`config.mk`:
```
export PLATFORM = asap7
export DESIGN_NAME = ysyx_22041207_lsu
export DESIGN_NICKNAME = d
export VERILOG_FILES = /design/src/rtl/ysyx_22041207_lsu.sv
export SDC_FILE = /design/constraint.sdc
export NUM_CORES = 1
export LEC_CHECK = 0
export ABC_AREA = 0
export BUFFER_PORTS_ARGS = -buffer_cell BUFx4_ASAP7_75t_R
export CAP_MARGIN = 20
export CORE_ASPECT_RATIO = 1.4
export CORE_MARGIN = 1.2
export CORE_UTILIZATION = 60
export CORNER = TC
export DETAILED_ROUTE_END_ITERATION = 7
export GPL_TIMING_DRIVEN = 1
export PLACE_DENSITY = 0.91
export SYNTH_ARGS = -nofsm -noshare
export SYNTH_HDL_FRONTEND = slang
export SYNTH_SLANG_ARGS = --single-unit
```
`constraint.sdc`:
```
# times in ps, capacitances in fF
create_clock -name clk -period 2580 [get_ports clk]
set_clock_uncertainty 15 [all_clocks]
set_input_delay 516 -clock clk [delete_from_list [all_inputs] [get_ports clk]]
set_output_delay 516 -clock clk [all_outputs]
set_load 10 [all_outputs]
```
`src/rtl/ysyx_22041207_lsu.sv`:
```
// ---------------------------------------------------------------------------
// ysyx_22041207_lsu
// Load/store unit for the RV64 core. It takes the ALU-computed address, the
// rs2 store data and the decoder's memory descriptor (read enable, byte count,
// sign-extend flag, write mask). It runs the access on a 64-bit, 8-byte-aligned
// data bus and returns aligned, extended load data to writeback. An access that
// crosses an 8-byte boundary is split into two bus beats.
//
// Ports
//   clk, rst         rising-edge clock, asynchronous active-high reset
//   req_*            request channel (valid/ready), latched on accept
//   resp_valid       one-cycle completion pulse
//   resp_rdata/err   result and malformed-request flag, held until next completion
//   mem_valid/ready  bus request handshake; addr/wen/wdata/wstrb describe the beat
//   mem_rvalid/rdata read data return, may arrive with or after mem_ready
// ---------------------------------------------------------------------------
module ysyx_22041207_lsu #(
    parameter int ADDR_W = 64,
    parameter int DATA_W = 64
) (
    input  logic              clk,
    input  logic              rst,
    input  logic              req_valid,
    output logic              req_ready,
    input  logic [ADDR_W-1:0] req_addr,
    input  logic [DATA_W-1:0] req_wdata,
    input  logic [7:0]        req_wmask,
    input  logic              req_ren,
    input  logic [3:0]        req_rnum,
    input  logic              req_sext,
    output logic              resp_valid,
    output logic [DATA_W-1:0] resp_rdata,
    output logic              resp_err,
    output logic              mem_valid,
    input  logic              mem_ready,
    output logic [ADDR_W-1:0] mem_addr,
    output logic              mem_wen,
    output logic [DATA_W-1:0] mem_wdata,
    output logic [7:0]        mem_wstrb,
    input  logic              mem_rvalid,
    input  logic [DATA_W-1:0] mem_rdata
);

    typedef enum logic [2:0] {
        IDLE,
        BEAT0,
        WAIT0,
        BEAT1,
        WAIT1,
        DONE
    } state_t;

    state_t state;

    // Request fields latched on accept.
    logic              ren_q;
    logic              sext_q;
    logic              two_beat_q;
    logic [3:0]        size_q;
    logic [2:0]        off_q;
    logic [ADDR_W-1:0] base_q;
    logic [DATA_W-1:0] wdata_q;
    logic [7:0]        wmask_q;

    // Read buffer halves: buf0 from the first beat, buf1 from the second.
    logic [DATA_W-1:0] buf0;
    logic [DATA_W-1:0] buf1;

    // Request decode, evaluated on the incoming request.
    logic [3:0]          req_size;
    logic                req_bad;
    logic                req_null;
    logic                req_two;
    logic [ADDR_W-1:0]   req_base;
    logic [2*DATA_W-1:0] req_lane_data;
    logic [15:0]         req_lane_strb;

    // Second-beat lanes come from the latched request.
    logic [2*DATA_W-1:0] q_lane_data;
    logic [15:0]         q_lane_strb;

    // Beat progress.
    logic in_beat;
    logic in_wait;
    logic beat_done;
    logic go_wait;
    logic cap0;
    logic cap1;

    // Load result path.
    logic [DATA_W-1:0]   buf0_n;
    logic [DATA_W-1:0]   buf1_n;
    logic [2*DATA_W-1:0] joined;
    logic [DATA_W-1:0]   load_data;

    // A load carries its size in rnum and must not also carry a write mask;
    // a store derives its size from the mask, and only the four contiguous
    // masks are legal. rnum is ignored for stores.
    always_comb begin
        req_size = 4'd0;
        req_bad  = 1'b0;
        if (req_ren) begin
            if (req_wmask != 8'h00) begin
                req_bad = 1'b1;
            end
            case (req_rnum)
                4'd1, 4'd2, 4'd4, 4'd8: req_size = req_rnum;
                default:                req_bad  = 1'b1;
            endcase
        end else begin
            case (req_wmask)
                8'h00:   req_size = 4'd0;
                8'h01:   req_size = 4'd1;
                8'h03:   req_size = 4'd2;
                8'h0F:   req_size = 4'd4;
                8'hFF:   req_size = 4'd8;
                default: req_bad  = 1'b1;
            endcase
        end
    end

    assign req_null      = !req_ren && (req_wmask == 8'h00);
    assign req_base      = {req_addr[ADDR_W-1:3], 3'b000};
    assign req_two       = ({1'b0, req_addr[2:0]} + req_size) > 4'd8;
    assign req_lane_data = {{DATA_W{1'b0}}, req_wdata} << {req_addr[2:0], 3'b000};
    assign req_lane_strb = {8'h00, req_wmask} << req_addr[2:0];
    assign q_lane_data   = {{DATA_W{1'b0}}, wdata_q} << {off_q, 3'b000};
    assign q_lane_strb   = {8'h00, wmask_q} << off_q;

    // A write beat finishes on mem_ready. A read beat finishes when its data
    // arrives, either together with mem_ready or later in the WAIT state.
    assign in_beat   = (state == BEAT0) || (state == BEAT1);
    assign in_wait   = (state == WAIT0) || (state == WAIT1);
    assign beat_done = (in_beat && mem_ready && (!ren_q || mem_rvalid)) ||
                       (in_wait && mem_rvalid);
    assign go_wait   = in_beat && mem_ready && ren_q && !mem_rvalid;
    assign cap0      = ren_q && beat_done && ((state == BEAT0) || (state == WAIT0));
    assign cap1      = ren_q && beat_done && ((state == BEAT1) || (state == WAIT1));

    // The load result is formed from the buffer contents as they will be after
    // this cycle's capture, so the result can be registered on the same edge
    // that completes the last beat.
    always_comb begin
        buf0_n = cap0 ? mem_rdata : buf0;
        buf1_n = cap1 ? mem_rdata : buf1;
        joined = {buf1_n, buf0_n} >> {off_q, 3'b000};
        case (size_q)
            4'd1:    load_data = sext_q ? {{56{joined[7]}},  joined[7:0]}  : {56'd0, joined[7:0]};
            4'd2:    load_data = sext_q ? {{48{joined[15]}}, joined[15:0]} : {48'd0, joined[15:0]};
            4'd4:    load_data = sext_q ? {{32{joined[31]}}, joined[31:0]} : {32'd0, joined[31:0]};
            default: load_data = joined[DATA_W-1:0];
        endcase
    end

    // Control FSM with registered outputs. The bus beat is described by
    // registers that are loaded on the edge entering BEAT0/BEAT1 and left
    // untouched until the beat handshakes, which keeps addr/data/strb stable
    // under backpressure.
    always_ff @(posedge clk or posedge rst) begin
        if (rst) begin
            state      <= IDLE;
            req_ready  <= 1'b1;
            resp_valid <= 1'b0;
            resp_rdata <= '0;
            resp_err   <= 1'b0;
            mem_valid  <= 1'b0;
            mem_wen    <= 1'b0;
            mem_addr   <= '0;
            mem_wdata  <= '0;
            mem_wstrb  <= 8'h00;
            ren_q      <= 1'b0;
            sext_q     <= 1'b0;
            two_beat_q <= 1'b0;
            size_q     <= 4'd0;
            off_q      <= 3'd0;
            base_q     <= '0;
            wdata_q    <= '0;
            wmask_q    <= 8'h00;
            buf0       <= '0;
            buf1       <= '0;
        end else begin
            resp_valid <= 1'b0;

            case (state)
                IDLE: begin
                    if (req_valid && req_ready) begin
                        ren_q      <= req_ren;
                        sext_q     <= req_sext;
                        size_q     <= req_size;
                        off_q      <= req_addr[2:0];
                        base_q     <= req_base;
                        wdata_q    <= req_wdata;
                        wmask_q    <= req_wmask;
                        two_beat_q <= req_two;
                        req_ready  <= 1'b0;
                        if (req_bad || req_null) begin
                            // No bus traffic: complete straight away.
                            state      <= DONE;
                            resp_valid <= 1'b1;
                            resp_err   <= req_bad;
                            resp_rdata <= '0;
                        end else begin
                            state     <= BEAT0;
                            mem_valid <= 1'b1;
                            mem_addr  <= req_base;
                            mem_wen   <= !req_ren;
                            mem_wdata <= req_ren ? '0 : req_lane_data[DATA_W-1:0];
                            mem_wstrb <= req_ren ? 8'h00 : req_lane_strb[7:0];
                        end
                    end
                end

                BEAT0, WAIT0: begin
                    if (beat_done) begin
                        if (two_beat_q) begin
                            // Second beat targets the next 8-byte word; the
                            // address wraps naturally at the top of memory.
                            state     <= BEAT1;
                            mem_valid <= 1'b1;
                            mem_addr  <= base_q + ADDR_W'(8);
                            mem_wdata <= ren_q ? '0 : q_lane_data[2*DATA_W-1:DATA_W];
                            mem_wstrb <= ren_q ? 8'h00 : q_lane_strb[15:8];
                        end else begin
                            state      <= DONE;
                            mem_valid  <= 1'b0;
                            mem_wen    <= 1'b0;
                            mem_wstrb  <= 8'h00;
                            resp_valid <= 1'b1;
                            resp_err   <= 1'b0;
                            resp_rdata <= ren_q ? load_data : '0;
                        end
                    end else if (go_wait) begin
                        state     <= WAIT0;
                        mem_valid <= 1'b0;
                    end
                end

                BEAT1, WAIT1: begin
                    if (beat_done) begin
                        state      <= DONE;
                        mem_valid  <= 1'b0;
                        mem_wen    <= 1'b0;
                        mem_wstrb  <= 8'h00;
                        resp_valid <= 1'b1;
                        resp_err   <= 1'b0;
                        resp_rdata <= ren_q ? load_data : '0;
                    end else if (go_wait) begin
                        state     <= WAIT1;
                        mem_valid <= 1'b0;
                    end
                end

                DONE: begin
                    state     <= IDLE;
                    req_ready <= 1'b1;
                end

                default: begin
                    state     <= IDLE;
                    req_ready <= 1'b1;
                    mem_valid <= 1'b0;
                end
            endcase

            if (cap0) begin
                buf0 <= mem_rdata;
            end
            if (cap1) begin
                buf1 <= mem_rdata;
            end
        end
    end

endmodule

```
# After elaboration in Yosys (flattened, before gate mapping)

Index checks and enable logic that the tools add are counted.

Register bits after elaboration: 479
Bits of input ports: 211
Logic and storage cells: 165
Output and inout port bits: 205

Add/subtract/negate cells: 2
Bitwise operators: 2
$lt $le $gt $ge: 1
Reductions and logical operators: 38
Shifts and indexed selects: 5
Multiplexer cells: 72
Equal/unequal tests: 25

Operators with widths:

| cell                                                | number |
|---|---|
| two-way mux 64 bit                                  | 21 |
| case mux 64 bit (3 select lines)                    | 2 |
| case mux 64 bit (2 select lines)                    | 2 |
| << shifter 64 x 6 -> 128 bit                        | 1 |
| right shift 128 x 6 -> 64 bit                       | 1 |
| adder 64 x 4 -> 64 bit, second input constant       | 1 |
| << shifter 64 x 6 -> 64 bit                         | 1 |
| two-way mux 8 bit                                   | 7 |
| case mux 8 bit (3 select lines)                     | 1 |
| two-way mux 1 bit                                   | 23 |
| two-way mux 3 bit                                   | 7 |
| case mux 4 bit (4 select lines)                     | 1 |
| << shifter 8 x 3 -> 16 bit                          | 1 |
| inequality test 2 bit, second input constant        | 7 |
| AND reduction 6 bit                                 | 2 |
| logical AND 1 bit                                   | 10 |
| AND reduction 5 bit                                 | 2 |
| case mux 1 bit (3 select lines)                     | 3 |
| case mux 3 bit (3 select lines)                     | 1 |
| equality test 4 x 1 -> 1 bit, second input constant | 2 |
| equality test 4 x 2 -> 1 bit, second input constant | 2 |
| equality test 4 x 3 -> 1 bit, second input constant | 2 |
| equality test 8 x 1 -> 1 bit, second input constant | 1 |
| equality test 8 x 2 -> 1 bit, second input constant | 1 |
| other kinds (26)                                    | 43 |

# Logic depth before layout (Yosys ltp)

Word-level depth: 15
Mapped depth: 13
Mapped depth without buffers: 9

# Least setup slack after synthesis

No wires, ideal clock.

Path kind: in2reg
Start: input req_wmask[6]
End: register mem_addr[47]
Data arrival time: 842.6 ps
Path buffers: 3
Setup time: 28.5 ps
Slack: 1693.9 ps
Stages on the path: 10
Data required time: 2536.5 ps
Path through: OR4x1 -> OR5x1 -> OA211x2 -> OAI21x1 -> AO21x1 -> NAND2x1 -> BUFx2 -> BUFx2 -> BUFx2 -> AOI22x1

Cells in the longest elaborated chain, start to end: 7
Elaborated cells between the ends (all ways): 15
Those cells by class: 5 x eq/ne; 4 x mux; 6 x reduce/logical

RTL lines:

| item                                                                     | RTL line | text |
|---|---|---|
| from (decl)                                                              | 27       | `input logic [7:0] req_wmask,` |
| equality test 8 bit (tied with other cells)                              | 111      | `case (req_wmask)` |
| OR reduction 5 bit (no line) / two-way mux 1 bit (equally long branches) | --       |  |
| two-way mux 1 bit (on tied branches)                                     | 111, 106 |  |
| two-way mux 1 bit                                                        | 102      | `if (req_ren) begin` |
| logical OR 1 bit (*)                                                     | 196      | `if (req_bad \|\| req_null) begin` |
| inequality test 2 bit (no line) (*)                                      | --       |  |
| AND reduction 5 bit (no line) (*)                                        | --       |  |
| to (signal assigned)                                                     | 205      | `mem_addr <= req_base;` |
| to (signal assigned)                                                     | 220      | `mem_addr <= base_q + ADDR_W'(8);` |
| to (decl)                                                                | 36       | `output logic [ADDR_W-1:0] mem_addr,` |

Every way passes the cells marked *; elsewhere a longest branch is shown, timed or not.
A chain may end at the register's enable or synchronous reset.

# Worst setup path after layout

Start: input mem_rvalid
End: register mem_wdata[37]

Cells in the longest elaborated chain, start to end: 5
Elaborated cells between the ends (all ways): 6
Those cells by class: 1 x eq/ne; 5 x reduce/logical

RTL lines:

| item                                | RTL line | text |
|---|---|---|
| from (decl)                         | 40       | `input logic mem_rvalid,` |
| logical OR 1 bit                    | 134      | `assign beat_done = (in_beat && mem_ready && (!ren_q \|\| mem_rvalid)) \|\|` |
| logical AND 1 bit                   | 134      |  |
| logical OR 1 bit (*)                | 134      |  |
| inequality test 2 bit (no line) (*) | --       |  |
| AND reduction 5 bit (no line) (*)   | --       |  |
| to (signal assigned)                | 207      | `mem_wdata <= req_ren ? '0 : req_lane_data[DATA_W-1:0];` |
| to (signal assigned)                | 221      | `mem_wdata <= ren_q ? '0 : q_lane_data[2*DATA_W-1:DATA_W];` |
| to (decl)                           | 38       | `output logic [DATA_W-1:0] mem_wdata,` |

Marked as above.

==> metrics.md <==
| Metric | Value |
|---|---|
| Cts repair resizes | `0` |
| Post CTS Setup Buffer Count | `0` |
| Worst Tran Pin Value | `322 ps` |
| DRT Pass-1 Iters | `5` |
| Vias in the first global route | `32846` |
| Crit. Startpoint | `mem_rvalid` |
| Synth top cells by count | `459 x DFFASRHQNx1, 405 x INVx1, 315 x NAND2x1` |
| GR peak layer | `M2` |
| GRT M4 Usage | `under 10%` |
| Grt ovf | `0` |
| Power Dens Cells | `~3100 mW/mm^2` |
| Worst Hold Launch | `buf0[7]` |
| Pin count of the biggest net entering global routing | `~170` |
| Crit share post-route | `between 40% and 50%` |
| Starting Density | `roughly three fifths` |
| Crit path max-delay family | `buffers and inverters` |
| CP startpoint kind | `input pin` |
| Fin nets | `approximately 4300` |
| First DRT Iteration DRCs | `between 1000 and 1500` |
| Final setup vio count | `0` |
| CTS tree | `built` |
| CP max-delay cell | `BUFx3` |
| Die area | `900 sq um` |
| FF-to-FF setup slack | `about 1700 ps` |
| CP Data Required Time | `between 2000 and 3000 ps` |
| CP cell instances | `BUFx4 > INVx1 > OA33x2 > NAND2x1 > OA21x2 > NAND2x1 > BUFx3 > BUFx3 > AO221x1 > OA21x2` |
| Mean post-synth cell area | `0.133 sq um` |
| Xor-xnor portion of the synthesized cell area | `1.26%` |
| Port Buffers | `about 410` |
| Largest family of logic cells by synthesized area | `compound AO/OA/AOI/OAI gates` |
| Final RePlAce weighted congestion | `~0.68` |
| Die width | `25.7 um` |
| Bufs and invs on worst path | `4` |
| Max_slew headroom | `-0.474%` |
| DRC Markers | `0` |
| Status | `complete, but fails checks` |
| Hold Path Class | `flop to flop` |
| Post-synthesis sequential area ratio | `a little under two fifths` |
| DRT Wirelength | `13.5 mm` |
| Post-synth top area cell | `DFFASRHQNx1` |
| Remaining antenna violation count | `0` |
| Clock latency on the worst-skew pair | `~100 ps` |
| Reg2reg start | `ren_q` |
| GR Layer Usage M2 | `36.1%` |
| GRT Total Usage | `17.3%` |
| P_leak | `368 nW` |
| CP Max Fanout | `62` |
| Antenna diodes | `0` |
| Setup TNS | `0 ps` |
| Crit. End Element | `flop` |
| Count leader, synth | `DFFASRHQNx1` |
| MaxCap Viol Count | `0` |
| Clock sinks | `459` |
| Worst vdd ir | `approximately 1.5 mV` |
| Netlist Area Pre-Place | `between 400 and 500 sq um` |
| Syn-to-layout area delta | `13.3%` |
| Total CTS buffers | `24` |
| Critical path class | `input pin to flop` |
| # hold bufs at CTS | `0` |
| Failing checks | `max-slew violations` |
| Clock-pin slew on the worst setup and hold paths | `19 ps` |
| Util after Layout | `68.7%` |
| First-pass GRT wire length | `between 15 and 20 mm` |
| Asr flop ratio synth | `between 90% and 100%` |
| Fmax | `slightly above 900 MHz` |
| I/O pins | `approximately 420` |
| Final hold violations | `0` |
| DPL Wire Length | `9.87 mm` |
| Post-Synthesis Cells | `approximately 3400` |
| Clock tree root driver cell | `BUFx8` |
| Share of layout cells above drive strength 1 | `between 30% and 40%` |
| Via density | `a little under 9` |
| Chip height | `35.0 um` |
| Post-synth top flop | `DFFASRHQNx1` |
| DR vias | `roughly 38000` |
| Synth cell types | `43` |
| Top cells by area, synth | `DFFASRHQNx1 38%, OA21x2 6.4%, NAND2x1 6.0%` |
| RSZ-0062 raised after global routing | `no` |
| Synthesis Warnings | `1` |
| Min Clock Period, post-route | `1105 ps` |
| Clock buffer depth | `3` |
| Cell row count | `120` |
| Compound-gate portion of the synthesized area | `34.4%` |
| Fraction of the mapped netlist area in adder cells | `less than 1%` |
| Yosys reg bits | `459` |
| Critical Path Max Stage Delay | `102 ps` |
| Routed WL per cell | `3.13 um` |
| Synth top area share | `between 30% and 40%` |
| Fin. max-slew vios | `14` |
| M3 Use GR | `between 30% and 40%` |
| Core region area | `around 750 sq um` |
| Arr. time, crit path | `~1200 ps` |
| # H-tree levels | `1` |
| Simple-gate portion of the synthesized area | `17.4%` |
## placed cells by master (no fill, tap or decap), drive strengths merged, types with 13 or more instances in the layout
master	Yosys	routed
AND3	92	92
INV	406	417
OAI21	85	85
OR4	79	79
OR2	69	69
AO211	19	19
DFFASRHQN	459	459
OR3	100	100
AOI21	106	106
NOR2	98	98
XNOR2	33	33
AO22	23	23
AO221	71	71
OA211	222	222
TIEHI	1	459
AO32	22	22
BUF	295	480
AOI211	58	58
OAI22	35	35
OA22	55	55
AND2	109	109
AO21	306	306
OA21	287	287
NAND2	315	315
AOI22	13	13
OA222	15	15
OR5	13	13
## registers in the layout, indices dropped and copies added (netlist names)
name and count:
mem_wstrb 8, resp_err 1, resp_valid 1, mem_wdata 64, base_q 61, wmask_q 7, wdata_q 56, two_beat_q 1
buf0 64, mem_addr 61, buf1 56, mem_valid 1, state 3, off_q 3, ren_q 1, req_ready 1
sext_q 1, size_q 4, mem_wen 1, resp_rdata 64
## report_power, final
group | switching (mW) | internal, mW
logic | 0.598 | 0.421
clock network | 0.0766 | 0.0723
registers | 0.0772 | 0.349
## worst register-to-register path: stages (launching register included)
cell	delay [ps]
DFFASRHQNx1	141
INVx1	103
AND2x2	119
AND2x2	134
AOI221x1	80
NAND2x1	31
AND3x1	35
NOR3x1	86
OR4x1	78
## path summary, 6_finish.rpt
check                                  to  cells after the start
max                         mem_wdata[37]                     10
min                               buf0[7]                      1
max reg2reg                resp_rdata[40]                      8
min reg2reg                       buf0[7]                      1
max in group asynchronous   mem_wdata[37]                      4
min in group asynchronous        buf0[59]                      2
## kinds of logic (layout without fill, tap and decap cells)
logic type | Yosys count | count (layout)
simple gates | 886 | 886
fa+ha+maj | 2 | 2
xor+xnor | 35 | 35
other cells | 2 | 462
buf+inv | 701 | 897
compound gates | 1343 | 1343
flops | 459 | 459
## layout make-up
type	count	area, sq um
clock buffer	32	8.66
clock inverter	11	0.919
fill	3645	236
inverter	406	17.9
multi-input combinational	2266	242
sequential	459	174
tap	240	7.00
tie	462	20.2
timing repair buffer	448	45.6
## through the flow
| step | worst slack (ps) | area [sq um] | power (mW) | instances | hold slack, ps |
|---|---|---|---|---|---|
| 6_report | 1475 | 517 | 1.59 | 4324 | 40.4 |
| 5_1_grt | 1484 | 517 | 1.63 | 4324 | 41.8 |
| 2_1_floorplan | 310 | 476 | 1.26 | 3888 | 38.8 |
| 3_5_place_dp | 1417 | 507 | 1.43 | 4281 | 40.8 |
| 3_3_place_gp | 1427 | 507 | 1.42 | 4281 | 40.5 |
| 4_1_cts | 1520 | 517 | 1.58 | 4324 | 40.3 |
## layer usage
metal | wire (um) | vias to the layer above
M1 | - | 12865
M5 | 988 | 18
M4 | 2480 | 545
M7 | 26 | -
M3 | 6570 | 4540
M2 | 3460 | 20288
M6 | 15 | 4
No activity file was read; power rests on OpenSTA's default activity.
